**src/rtl/sm_serial_subtractor.sv**
```systemverilog
// Bit-serial a - b on sign-magnitude operands: converts to two's complement, then
// subtracts LSB first, one bit per clock, with a start/busy/done handshake.
module sm_serial_subtractor #(
  parameter int WIDTH = 8
) (
  input  logic             clk,
  input  logic             rst,
  input  logic             start,
  input  logic [WIDTH-1:0] a,
  input  logic [WIDTH-1:0] b,
  output logic             busy,
  output logic             done,
  output logic [WIDTH-1:0] result,
  output logic             ovf
);

  localparam int CW = (WIDTH > 1) ? $clog2(WIDTH) : 1;

  typedef enum logic [1:0] {IDLE, CONV, SHIFT, DONE} state_e;

  state_e           state_q, state_d;
  logic [WIDTH-1:0] opa_q, opa_d;
  logic [WIDTH-1:0] opb_q, opb_d;
  logic [WIDTH-1:0] shift_q, shift_d;
  logic [WIDTH-1:0] result_q, result_d;
  logic [CW-1:0]    count_q, count_d;
  logic             carry_q, carry_d;
  logic             ovf_q, ovf_d;
  logic             sum_bit, carry_nxt, last_bit;

  // Negating a zero magnitude wraps back to zero, so -0 needs no special case.
  function automatic logic [WIDTH-1:0] to_twos(input logic [WIDTH-1:0] x);
    logic [WIDTH-1:0] mag;
    mag = {1'b0, x[WIDTH-2:0]};
    return x[WIDTH-1] ? (~mag + WIDTH'(1)) : mag;
  endfunction

  assign sum_bit   = opa_q[0] ^ opb_q[0] ^ carry_q;
  assign carry_nxt = (opa_q[0] & opb_q[0]) | (opa_q[0] & carry_q) | (opb_q[0] & carry_q);
  assign last_bit  = (count_q == CW'(WIDTH - 1));

  // FSM: state register
  // NOTE: sequential state uses non-blocking (<=) so every register samples pre-edge values.
  always_ff @(posedge clk or posedge rst) begin
    if (rst) state_q <= IDLE;
    else     state_q <= state_d;
  end

  // FSM: next-state logic
  // NOTE: assigning a default before the case keeps every path covered, so no latch is inferred.
  always_comb begin
    state_d = state_q;
    case (state_q)
      IDLE:    if (start) state_d = CONV;
      CONV:    state_d = SHIFT;
      SHIFT:   if (last_bit) state_d = DONE;
      DONE:    state_d = IDLE;
      default: state_d = IDLE;
    endcase
  end

  // FSM: outputs decoded from state
  always_comb begin
    busy = (state_q == CONV) || (state_q == SHIFT);
    done = (state_q == DONE);
  end

  // Datapath next-state; result/ovf commit on the final SHIFT edge, i.e. on DONE entry.
  always_comb begin
    opa_d    = opa_q;
    opb_d    = opb_q;
    shift_d  = shift_q;
    count_d  = count_q;
    carry_d  = carry_q;
    result_d = result_q;
    ovf_d    = ovf_q;
    case (state_q)
      IDLE: begin
        if (start) begin
          opa_d = a;
          opb_d = b;
        end
      end
      CONV: begin
        opa_d   = to_twos(opa_q);
        opb_d   = ~to_twos(opb_q);
        carry_d = 1'b1;
        count_d = '0;
        shift_d = '0;
      end
      SHIFT: begin
        shift_d = {sum_bit, shift_q[WIDTH-1:1]};
        opa_d   = opa_q >> 1;
        opb_d   = opb_q >> 1;
        carry_d = carry_nxt;
        count_d = count_q + CW'(1);
        if (last_bit) begin
          result_d = {sum_bit, shift_q[WIDTH-1:1]};
          ovf_d    = carry_q ^ carry_nxt;
        end
      end
      default: ;
    endcase
  end

  always_ff @(posedge clk or posedge rst) begin
    if (rst) begin
      opa_q    <= '0;
      opb_q    <= '0;
      shift_q  <= '0;
      count_q  <= '0;
      carry_q  <= 1'b0;
      result_q <= '0;
      ovf_q    <= 1'b0;
    end else begin
      opa_q    <= opa_d;
      opb_q    <= opb_d;
      shift_q  <= shift_d;
      count_q  <= count_d;
      carry_q  <= carry_d;
      result_q <= result_d;
      ovf_q    <= ovf_d;
    end
  end

  assign result = result_q;
  assign ovf    = ovf_q;

endmodule

```
**config.mk**
```make
export PLATFORM = asap7
export DESIGN_NAME = sm_serial_subtractor
export DESIGN_NICKNAME = d
export VERILOG_FILES = /design/src/rtl/sm_serial_subtractor.sv
export SDC_FILE = /design/constraint.sdc
export NUM_CORES = 1
export LEC_CHECK = 0
export ABC_AREA = 1
export BUFFER_PORTS_ARGS = -buffer_cell BUFx2_ASAP7_75t_R
export CAP_MARGIN = 20
export CELL_PAD_IN_SITES_DETAIL_PLACEMENT = 1
export CELL_PAD_IN_SITES_GLOBAL_PLACEMENT = 2
export CORE_MARGIN = 2
export CORE_UTILIZATION = 36
export CORNER = BC
export DETAILED_ROUTE_END_ITERATION = 10
export PLACE_DENSITY_LB_ADDON = 0.2
export SYNTH_ARGS = -nofsm -noshare
export SYNTH_HDL_FRONTEND = slang
export SYNTH_SLANG_ARGS = --single-unit
```
**constraint.sdc**
```tcl
# times in ps, capacitances in fF
create_clock -name clk -period 200 [get_ports clk]
set_clock_uncertainty 20 [all_clocks]
set_input_delay 40 -clock clk [delete_from_list [all_inputs] [get_ports clk]]
set_output_delay 40 -clock clk [all_outputs]
set_load 10 [all_outputs]
```
== After elaboration in Yosys (flattened, before gate mapping) ==
Cells that the tools add are included.

* Register bits: 39
* Bits of input ports: 19
* Output and inout bits: 11
* Word-level logic and storage cells: 50

* $add $sub $neg: 3
* Eq/ne operators: 7
* Mux-type cells: 12
* Bitwise gates (word level): 11
* Reductions and logical operators: 8

{| class="wikitable"
|+ Operator list
! operator !! number
|-
| case mux 8 bit (3 select lines) || 2
|-
| two-way mux 8 bit || 4
|-
| adder 8 x 1 -> 8 bit, second input constant || 2
|-
| inverter 7 -> 8 bit || 2
|-
| case mux 8 bit (2 select lines) || 1
|-
| inverter 8 bit || 1
|-
| case mux 2 bit (4 select lines) || 1
|-
| != test 2 bit, second input constant || 3
|-
| case mux 3 bit (2 select lines) || 1
|-
| AND reduction 2 bit || 3
|-
| equality test 2 bit, second input constant || 2
|-
| two-way mux 2 bit || 2
|-
| adder 3 x 1 -> 3 bit, second input constant || 1
|-
| bitwise AND 1 bit || 3
|-
| equality test 3 bit, second input constant || 1
|-
| AND reduction 3 bit || 1
|-
| nonzero test 3 bit || 1
|-
| bitwise XOR 1 bit || 3
|-
| equality test 2 x 1 -> 1 bit, second input constant || 1
|-
| logical NOT 2 bit || 1
|-
| bitwise OR 1 bit || 2
|-
| case mux 1 bit (2 select lines) || 1
|-
| nonzero test 2 bit || 1
|-
| logical OR 1 bit || 1
|}

== Depth between registers and ports, before layout ==
Gate-level depths: netlist of the first run.

* Depth after elaboration: 5
* Mapped depth: 8

== Worst setup path before layout of the first run ==
No wires, ideal clock.

* Path kind: reg2out
* Start point: register state_q[0]
* End point: output port busy
* Arrival time: 166.6 ps
* Required time: 140.0 ps
* Slack: -26.6 ps
* Stages on the path, launching flop included: 6
* Path through: DFFASRHQNx1 INVx2 NAND2x2 NAND2x2 BUFx4f INVx1

* Longest elaborated chain between the ends: 2
* Elaborated cells between the ends (all ways): 3

{| class="wikitable"
|+ Ends and longest elaborated chain
! element !! line !! text
|-
| from (decl) || 21 || <nowiki>state_e state_q, state_d;</nowiki>
|-
| from (signal assigned) || 46 || <nowiki>else state_q <= state_d;</nowiki>
|-
| equality test 2 x 1 -> 1 bit or equality test 2 bit (tied branches) || 64 || <nowiki>busy = (state_q == CONV) || (state_q == SHIFT);</nowiki>
|-
| logical OR 1 bit * || 64 ||
|-
| to (decl) || 11 || <nowiki>output logic busy,</nowiki>
|}

Mark *: on every way between the ends. The rest lies on a longest branch, timed or not.

== Worst setup path after layout of the first run ==
* Start point: register state_q[1]
* End point: output port busy

Same word-level chain as after synthesis.

==> results.md, run 1 <==
* Die span in y at ~14 um
* CP max-delay cell: DFFASRHQNx1
* Status: complete, but fails checks
* First-pass GRT wire length at between 1000 and 1500 um
* CP max stage delay at approximately 50 ps
* Clock buffer depth at 2
* Crit share post-route at 1.136
* Core ar. at between 90 and 100 um^2
* Min setup slack post-route at -27.16 ps
* Fmax at 4402 MHz
* Clock Latency Late Sink at slightly above 40 ps
* Total CTS buffers at 5
* Vias in the first global route at 2567
* Reg power frac at 0.245
* CP Capture Type: output port
* Total global-route track usage at 0.05100
* Post-Syn Area per Cell at 0.1392 um^2
* RSZ-0062 raised after global routing: true
* Maximum vdd ir drop at between 0.01 and 0.015 V
* Final min period at about 230 ps
* M4 wire len at around 44 um
* Pre-CTS setup slack at roughly 0.18 ps
* Gpl congestion at 0.5184
* #FFs+latches synth at 38
* DRT antenna net count at 0
* Sw Share at 0.4515
* Number of max-cap violations at 0
* Synthesized instance count at ~240
* Count of different cell masters after synthesis at 33
* Port bufs at 29
* Drt first pass iters at 2
* Vias per cell at 5.905
* Setup CP Type: reg -> out
* Share of cells above drive strength 1 at 0.4022
* Ports at 30
* CP Cell Sequence: BUFx3, NAND2x2, BUFx3, NAND2x2, INVx3, BUFx6f
* Leakage at about 0.024 uW
* Sequential element share of the synthesized area at 0.4242
* Worst-Margin Slew at 91.74 ps
* P_sw at 1107 uW
* Final Max Tran Viols at 0
* Worst hold path type: in -> reg
* H-tree levels at 2
* Pwr dens at approximately 53000 mW/mm^2
* Row count at 35
* Setup-failing EPs final at 26
* CTS sink cnt at 38
* Synthesized area at 33.96 um^2
* M2 wire length at 319 um
* Number of buffers and inverters on the critical path at 4
* Die W at between 10 and 15 um
* Dpl hpwl at 532.9 um
* Area added between synthesis and finish at 35.98%
* Final setup TNS at -233.0 ps
* WL/cell at 1.792 um
* Synth warn at 1
* Slew margin rel. at 0.7133
* Die area at between 150 and 200 um^2
* P_int at about 1300 uW
* Final number of hold-violating endpoints at 0
* CP required at 140 ps
* Final wirelength at between 700 and 800 um
* Critical path launch point type: flop
* Global route overflow at 0
* CTS tree: done
* Clock network fraction of total power at 0.068
* Routed via count at 2557
* Final nets at approximately 380
* M3 WL at 397 um
* CTS Root Cell: BUFx2
* Residual DRC at 0
* Combinational Power Share at 0.686
* DR iter-0 viols at 85
* WP data arrival at 167 ps
* Failing checks: negative setup slack
* Pin count of the biggest net entering global routing at 39
* Cell family with most CP delay: buffers and inverters
* CP max FO at 2
* CTS clk-pin slew, worst paths at 30 ps
* Initial Util at 0.3738
* Diode count at 0
cells in the mapped netlist, drive strengths merged:
master,count,share of area
INV,47,0.063
DFFASRHQN,38,0.42
NAND2,22,0.067
AO21,21,0.054
NOR2,18,0.055
AO22,14,0.054
AOI21,13,0.045
OAI21,11,0.038
AND2,10,0.026
AND3,10,0.026
BUF,10,0.029
AOI22,5,0.021
OA21,5,0.015
OR4,4,0.012
AOI221,3,0.018
NAND3,2,0.0094
OR2,2,0.0077
XOR2,2,0.0094
AND4,1,0.0030
AO32,1,0.0034
FA,1,0.0060
NOR3,1,0.0047
OA211,1,0.0034
TIEHI,1,0.0013
XNOR2,1,0.0047
flip-flops by register name (all words and copies together) (netlist names):
signal,cells
shift_q,7
carry_q,1
opa_q,8
result,8
count_q,3
state_q,2
opb_q,8
ovf,1
worst reg2reg max path: stages, from the launching register on:
cell,delay [ps]
DFFASRHQNx1,58
INVx2,17
NAND2x2,12
NAND2x2,14
BUFx3,15
BUFx6f,15
BUFx12f,15
AO22x2,20
NOR2x2,9
AOI21x1,8
repair_timing:
action / 4_1_cts / 5_1_grt
hold endpoints to repair: 6 / 1
gates resized for setup: 32 / 26
setup endpoints to repair: 11 / 36
pin swaps: 16 / 15
hold buffers: 6 / 1
setup buffers: 18 / 7
cloned: 5 / 0
cells by family after synthesis:
kind of cell	Yosys count	synth area share
fa+ha+maj	1	0.006011
xor+xnor	3	0.01417
flops	38	0.4242
compound gates	74	0.2520
buf+inv	57	0.09188
simple gates	70	0.2104
other cells	1	0.001288
cell usage in the layout (no fill, tap or decap), types with 2 or more instances in the layout:
master | netlist | routed
INVx1 | 44 | 42
BUFx2 | 6 | 40
DFFASRHQNx1 | 38 | 38
TIEHIx1 | 1 | 38
BUFx3 | 2 | 28
AO21x1 | 21 | 21
BUFx6f | 0 | 16
NAND2x1 | 16 | 14
AO22x2 | 0 | 14
AOI21x1 | 13 | 13
NOR2x1 | 13 | 13
OAI21x1 | 11 | 11
AND2x2 | 10 | 10
NAND2x2 | 6 | 9
AND3x1 | 10 | 9
NOR2x2 | 5 | 5
AOI22x1 | 5 | 5
OA21x2 | 5 | 5
OR4x1 | 4 | 4
INVx2 | 2 | 3
AOI221x1 | 3 | 3
INVx3 | 0 | 3
BUFx12f | 1 | 3
XOR2x2 | 2 | 2
NAND3x1 | 2 | 2
power groups by stage:
stage	Sequential [uW]	Clock [uW]	Combinational [uW]
3_3_place_gp	613	0	1310
5_1_grt	612	177	1750
2_1_floorplan	595	0	1120
6_report	601	168	1680
4_1_cts	603	169	1560
3_5_place_dp	615	0	1330
worst paths after layout:
path                             from    endpoint  slack (ps)  cells after the start
setup / recovery           state_q[1]        busy         -27                      6
hold / removal                   b[5]    opb_q[5]           1                      4
setup reg to reg           state_q[0]    opa_q[6]         -14                      9
hold reg to reg              opb_q[4]    opb_q[4]          24                      1
max in group asynchronous         rst  shift_q[2]         133                      3
min in group asynchronous         rst         ovf           2                      3
per-stage QoR:
stage	cell area, um^2	utilization	instances	hold WS (ps)	power, uW
floorplan	35.63	-	281	20.44	1712
global placement	40.96	0.4509	393	22.47	1925
detailed placement	40.96	0.4509	393	23.05	1942
CTS	44.80	0.4933	429	0.1199	2327
global route	46.17	0.5083	433	-0.5264	2543
finish	46.17	0.5083	433	1.227	2451
final cells by class:
cell class	count	area (um^2)
fill	653	44.66
multi-input combinational	149	16.97
sequential	38	14.41
timing repair buffer	83	8.238
inverter	47	2.172
tap	70	2.041
tie	38	1.662
clock buffer	6	0.5395
clock inverter	2	0.1458
per-layer routing:
| layer | vias to the layer above | share of wire | global-route usage |
|---|---|---|---|
| M3 | 78 | 0.51 | 0.1060 |
| M2 | 1464 | 0.41 | 0.1127 |
| M6 | 0 | 0 | 0 |
| M7 | - | 0 | 0 |
| M5 | 0 | 0.018 | 0.009696 |
| M1 | 995 | - | - |
| M4 | 20 | 0.057 | 0.01792 |
Note: power is estimated with default switching activity, not from simulation.
==> run 2: changes to the inputs <==
--- a/config.mk
+++ b/config.mk
@@ -5,7 +5,7 @@
 export SDC_FILE = /design/constraint.sdc
 export NUM_CORES = 1
 export LEC_CHECK = 0
-export ABC_AREA = 1
+export ABC_AREA = 0
 export BUFFER_PORTS_ARGS = -buffer_cell BUFx2_ASAP7_75t_R
 export CAP_MARGIN = 20
 export CELL_PAD_IN_SITES_DETAIL_PLACEMENT = 1
==> results.md, run 2 <==
* CTS sink cnt at 38
* Slew margin rel. at 0.7197
* Number of buffers and inverters on the critical path at 4
* Count of different cell masters after synthesis at 36
* Gpl congestion at between 0.5 and 0.6
* Final Max Tran Viols at 0
* Post-synth top area share at 0.3990
* Crit-path most repeated cell: BUFx6f
* CP Cell Sequence: BUFx6f, INVx5, NAND2x2, AND2x4, INVx2, BUFx6f
* Core ar. at 96.58 um^2
* Reg-to-Reg Start: state_q[0]
* CP max FO at 9
* CP max stage delay at 49 ps
* Maximum vdd ir drop at 0.01026 V
* Share of cells above drive strength 1 at 0.3908
* Final wirelength at around 850 um
* Power Total at roughly 2300 uW
* Pwr dens at between 40000 and 50000 mW/mm^2
* Largest area contributor in the netlist: DFFASRHQNx1
* Global route overflow at 0
* Total global-route track usage at 0.05210
* Setup-failing EPs final at 6
* WP data arrival at approximately 170 ps
* Min setup slack post-route at -27.87 ps
* Die span in y at 14.01 um
* Vias in the first global route at 2679
* Final nets at just under 400
* Residual DRC at 0
* Sequential element share of the synthesized area at 0.3990
* Hold buffer count at cts at 0
* Synthesized area at 36.10 um^2
* Setup CP Type: reg -> out
* #FFs+latches synth at 38
* Die area at 196.4 um^2
* Leakage at around 0.024 uW
* CP Capture Type: output port
* Cell family with most CP delay: buffers and inverters
* CP max-delay cell: DFFASRHQNx1
* Status: complete, but fails checks
* Drt first pass iters at 3
* DR iter-0 viols at 28
* RR Endpoint: opa_q[6]
* Clock buffer depth at 2
* Most common cell after layout, fill and taps aside: BUFx3
* Pre-CTS setup slack at 1.927 ps
* Ys async rst share at 1.000
* Area contributors post-synth: DFFASRHQNx1, AO21x1, OA21x2, NOR2x1, INVx1
* Worst-Margin Slew at 89.69 ps
* Clock Latency Late Sink at 40 ps
* Commonest non-fill, non-tap cells in the layout: BUFx3, DFFASRHQNx1, TIEHIx1
* Post-route insts no fill at 443
* WL/cell at 1.910 um
* FF-to-FF setup slack at -3 ps
* DRT antenna net count at 0
* Routed via count at 2726
* Dpl hpwl at 598.7 um
* Synth warn at 1
* Count leader, synth: DFFASRHQNx1
* First-pass GRT wire length at 1333 um
* Final number of hold-violating endpoints at 0
* Initial Util at 0.3738
* Ports at 30
* CTS tree: done
* Vias per cell at 6.153
* R2R depth at 8
* Synthesized instance count at roughly 270
* Area added between synthesis and finish at 26.94%
* Total CTS buffers at 5
* CP required at 140 ps
* Crit share post-route at 1.139
* Fmax at 4388 MHz
* Critical path launch point type: flop
* Fin util at 0.4745
* Diode count at 0
* Final min period at 227.9 ps
* Worst hold path type: in -> async
* H-tree levels at 2
* Row count at 36
* CTS Root Cell: BUFx2
* Placed Cells at 418
* Pin count of the biggest net entering global routing at 39
* Number of max-cap violations at 0
* Post-Syn Area per Cell at 0.1347 um^2
* Synth cell count leaders: DFFASRHQNx1, AO21x1, INVx1
* RSZ-0062 raised after global routing: true
* Port bufs at 29
* Failing checks: negative setup slack
* CTS clk-pin slew, worst paths at 30 ps
* Top_reg_cell synth: DFFASRHQNx1
* Die W at between 10 and 15 um
run 2: cell count changes in the layout (fill, tap and decap cells not counted), sizes merged, moves of 11 or more:
cell   before  now
AO21       21   36
OA21        5   17
AO22       14    3
NAND2      23   11
OR3         0   11
INV        49   37
run 2: worst register-to-register path, stage delays in order (launching register included):
cell and delay, ps:
DFFASRHQNx1 49, BUFx6f 21, BUFx6f 16, BUFx6f 14, AND2x4 14, AO21x1 15, AND2x2 16, AO21x1 16
AOI22x1 11
run 2: cells by family after synthesis:
logic type | Yosys count | share of synthesized area
AOI/OAI and AO/OA | 96 | 0.2884
xor gates and xnor gates | 4 | 0.01777
adders and majority gates | 1 | 0.005654
buffers and inverters | 51 | 0.09330
DFF | 38 | 0.3990
other | 1 | 0.001212
and+or+nand+nor | 77 | 0.1947
run 2: area by class of cell:
class | count | area (um^2)
clock inverters | 2 | 0.1458
clock buffers | 6 | 0.5395
repair buffers | 74 | 6.678
flip-flops and latches | 38 | 14.41
inverters | 35 | 1.677
multi-input cells | 178 | 18.62
well taps | 72 | 2.100
tie cells | 38 | 1.662
fillers | 701 | 50.75
run 2: worst max-delay path by stage:
stage                from  endpoint  slack [ps]  cells past startpoint
2_1_floorplan  state_q[0]      busy           5                      5
3_3_place_gp   state_q[0]      busy           3                      6
3_5_place_dp   state_q[0]      busy           2                      6
4_1_cts        state_q[1]      busy         -28                      5
5_1_grt        state_q[1]      busy         -34                      5
6_report       state_q[0]      busy         -28                      6
run 2: what timing repair did:
item | 4_1_cts | 5_1_grt
cloned | 0 | 1
setup buffers | 5 | 11
setup endpoints to repair | 3 | 18
pin swaps | 1 | 7
resized for setup | 16 | 6
run 2: report_power, final:
part           internal, uW  switching (uW)
Combinational           743             761
Clock                  62.1             105
Sequential              479             125
Total                  1280             990
run 2: stage by stage:
| stage | area, um^2 | hold slack, ps | setup TNS, ps |
|---|---|---|---|
| after global placement | 42.76 | 24.21 | 0 |
| after global routing | 45.82 | 4.625 | -98.82 |
| final | 45.82 | 4.820 | -57.50 |
| after detailed placement | 42.76 | 25.11 | 0 |
| after CTS | 44.43 | 4.428 | -58.10 |
| after floorplan | 37.72 | 22.43 | 0 |
run 2: layer usage:
metal / routed length (um) / GRT usage
M4: 67 / 0.02354
M5: 17 / 0.01133
M3: 429 / 0.1067
M7: 0 / 0
M2: 332 / 0.1115
M6: 0 / 0
==> run 3: changes to the inputs <==
--- a/config.mk
+++ b/config.mk
@@ -14,6 +14,7 @@
 export CORE_UTILIZATION = 36
 export CORNER = BC
 export DETAILED_ROUTE_END_ITERATION = 10
+export GPL_TIMING_DRIVEN = 0
 export PLACE_DENSITY_LB_ADDON = 0.2
 export SYNTH_ARGS = -nofsm -noshare
 export SYNTH_HDL_FRONTEND = slang
==> results.md, run 3 (synthesis results as in run 2) <==
* Combinational Power Share at 0.664
* Diode count at 0
* Reg power frac at 0.272
* Final nets at 390
* Placed Cells at 408
* Maximum vdd ir drop at 0.009278 V
* Setup-failing EPs final at 24
* Clock Latency Late Sink at 38 ps
* WP data arrival at 165 ps
* Die span in y at 14.01 um
* Worst hold path type: in -> async
* Hold_ws at 4.955 ps
* Number of max-cap violations at 0
* Total global-route track usage at 0.05467
* Final min period at 224.7 ps
* CP required at 140 ps
* FILL cells at 681
* CTS Root Cell: BUFx2
* CTS clk-pin slew, worst paths at ~24 ps
* Dpl hpwl at 617.9 um
* CTS sink cnt at 38
* Port bufs at 29
* Total CTS buffers at 5
* P_sw at 986.3 uW
* DRT antenna net count at 0
* Final number of hold-violating endpoints at 0
* Final wirelength at 875 um
* Routed via count at 2782
* P_int at about 1300 uW
* Leakage at 0.02574 uW
* Ports at 30
* Crit share post-route at 1.123
* Fmax at between 4000 and 5000 MHz
* First-pass GRT wire length at 1376 um
* Share of cells above drive strength 1 at 0.3902
* Clock buffer depth at 2
* Die W at roughly 14 um
* Vias per cell at 6.308
* CP max FO at 3
* Initial Util at 0.3738
* Failing checks: negative setup slack
* Final setup TNS at -312.5 ps
* Sw Share at 0.4321
* DR iter-0 viols at 40
* Critical path launch point type: flop
* Status: complete, but fails checks
* Vias in the first global route at about 2600
* CTS tree: done
* Pin count of the biggest net entering global routing at 16
* Min setup slack post-route at -24.68 ps
* RSZ-0062 raised after global routing: true
* Pre-CTS setup slack at -9.754 ps
* Global route overflow at 0
* Gpl congestion at 0.5229
* Drt first pass iters at 2
* Residual DRC at 0
* Sequential Area at 14.41 um^2
* Clock network fraction of total power at 0.064
* Slew margin rel. at 0.7679
* Core ar. at 96.58 um^2
* Die area at 196.4 um^2
* Pwr dens at between 40000 and 50000 mW/mm^2
* Setup CP Type: reg -> out
* Row count at 36
* CP Capture Type: output port
* H-tree levels at 2
* Area added between synthesis and finish at 29.32%
* Post-route insts no fill at 441
* Multi-input logic area at approximately 19 um^2
* Final Max Tran Viols at 0
* Worst-Margin Slew at 74.28 ps
* Fin util at 0.4834
* Commonest non-fill, non-tap cells in the layout: DFFASRHQNx1, TIEHIx1, BUFx2
* WL/cell at 1.984 um
-- run 3: changes by cell type in the layout (fill, tap and decap cells not counted), moves of 2 or more --
cell     change
INVx3        -2
BUFx12f      +2
BUFx3       -16
BUFx2        +4
BUFx6f      +10
-- run 3: power by group through the flow --
| stage | combinational (uW) | clock (uW) | sequential (uW) |
|---|---|---|---|
| after floorplan | 1140 | 0 | 616 |
| after global placement | 1290 | 0 | 635 |
| after detailed placement | 1300 | 0 | 635 |
| after CTS | 1430 | 152 | 621 |
| after global routing | 1580 | 158 | 632 |
| final | 1520 | 146 | 621 |
-- run 3: layout make-up --
| cell class | instances | share of cell area |
|---|---|---|
| flip-flops and latches | 38 | 0.3086 |
| tie cells | 38 | 0.03560 |
| plain buffers | 16 | 0.04778 |
| multi-input cells | 178 | 0.3988 |
| clock buffers | 6 | 0.01156 |
| well taps | 72 | 0.04497 |
| repair buffers | 58 | 0.1162 |
| inverters | 35 | 0.03654 |
-- run 3: final timing paths --
check / slack [ps] / startpoint / to / depth (start not counted)
setup / recovery: -25 / state_q[0] / busy / 7
hold / removal: 5 / rst / carry_q / 3
setup reg to reg: -21 / state_q[0] / opa_q[6] / 10
hold reg to reg: 26 / opa_q[4] / opa_q[4] / 1
max in group asynchronous: 82 / rst / opb_q[3] / 5
min in group clk: 8 / b[2] / opb_q[2] / 3
-- run 3: critical path, cell delays in order (launching register included) --
cell and delay, ps:
DFFASRHQNx1 46, BUFx6f 17, BUFx6f 14, INVx6 6, NAND2x2 6, AND2x4 15
INVx2 5, BUFx6f 15
-- run 3: timing repair --
item,CTS,global route
hold buffers,1,0
pin swaps,4,3
hold endpoints to repair,10,0
setup buffers,13,13
gates resized for setup,21,12
setup endpoints to repair,4,21
-- run 3: per-layer routing --
layer,share of wire,wire length (um),vias up,GRT usage
M1,-,-,1070,-
M2,0.40,348,1583,0.1224
M3,0.50,438,111,0.1100
M4,0.080,70,18,0.02133
M5,0.019,17,0,0.01194
M6,0,0,0,0
M7,0,0,-,0
-- run 3: through the flow --
step | area, um^2 | total power (uW)
after floorplan | 37.72 | 1756
after global placement | 41.93 | 1923
after detailed placement | 42.28 | 1934
after CTS | 44.96 | 2205
after global routing | 46.69 | 2368
final | 46.69 | 2283
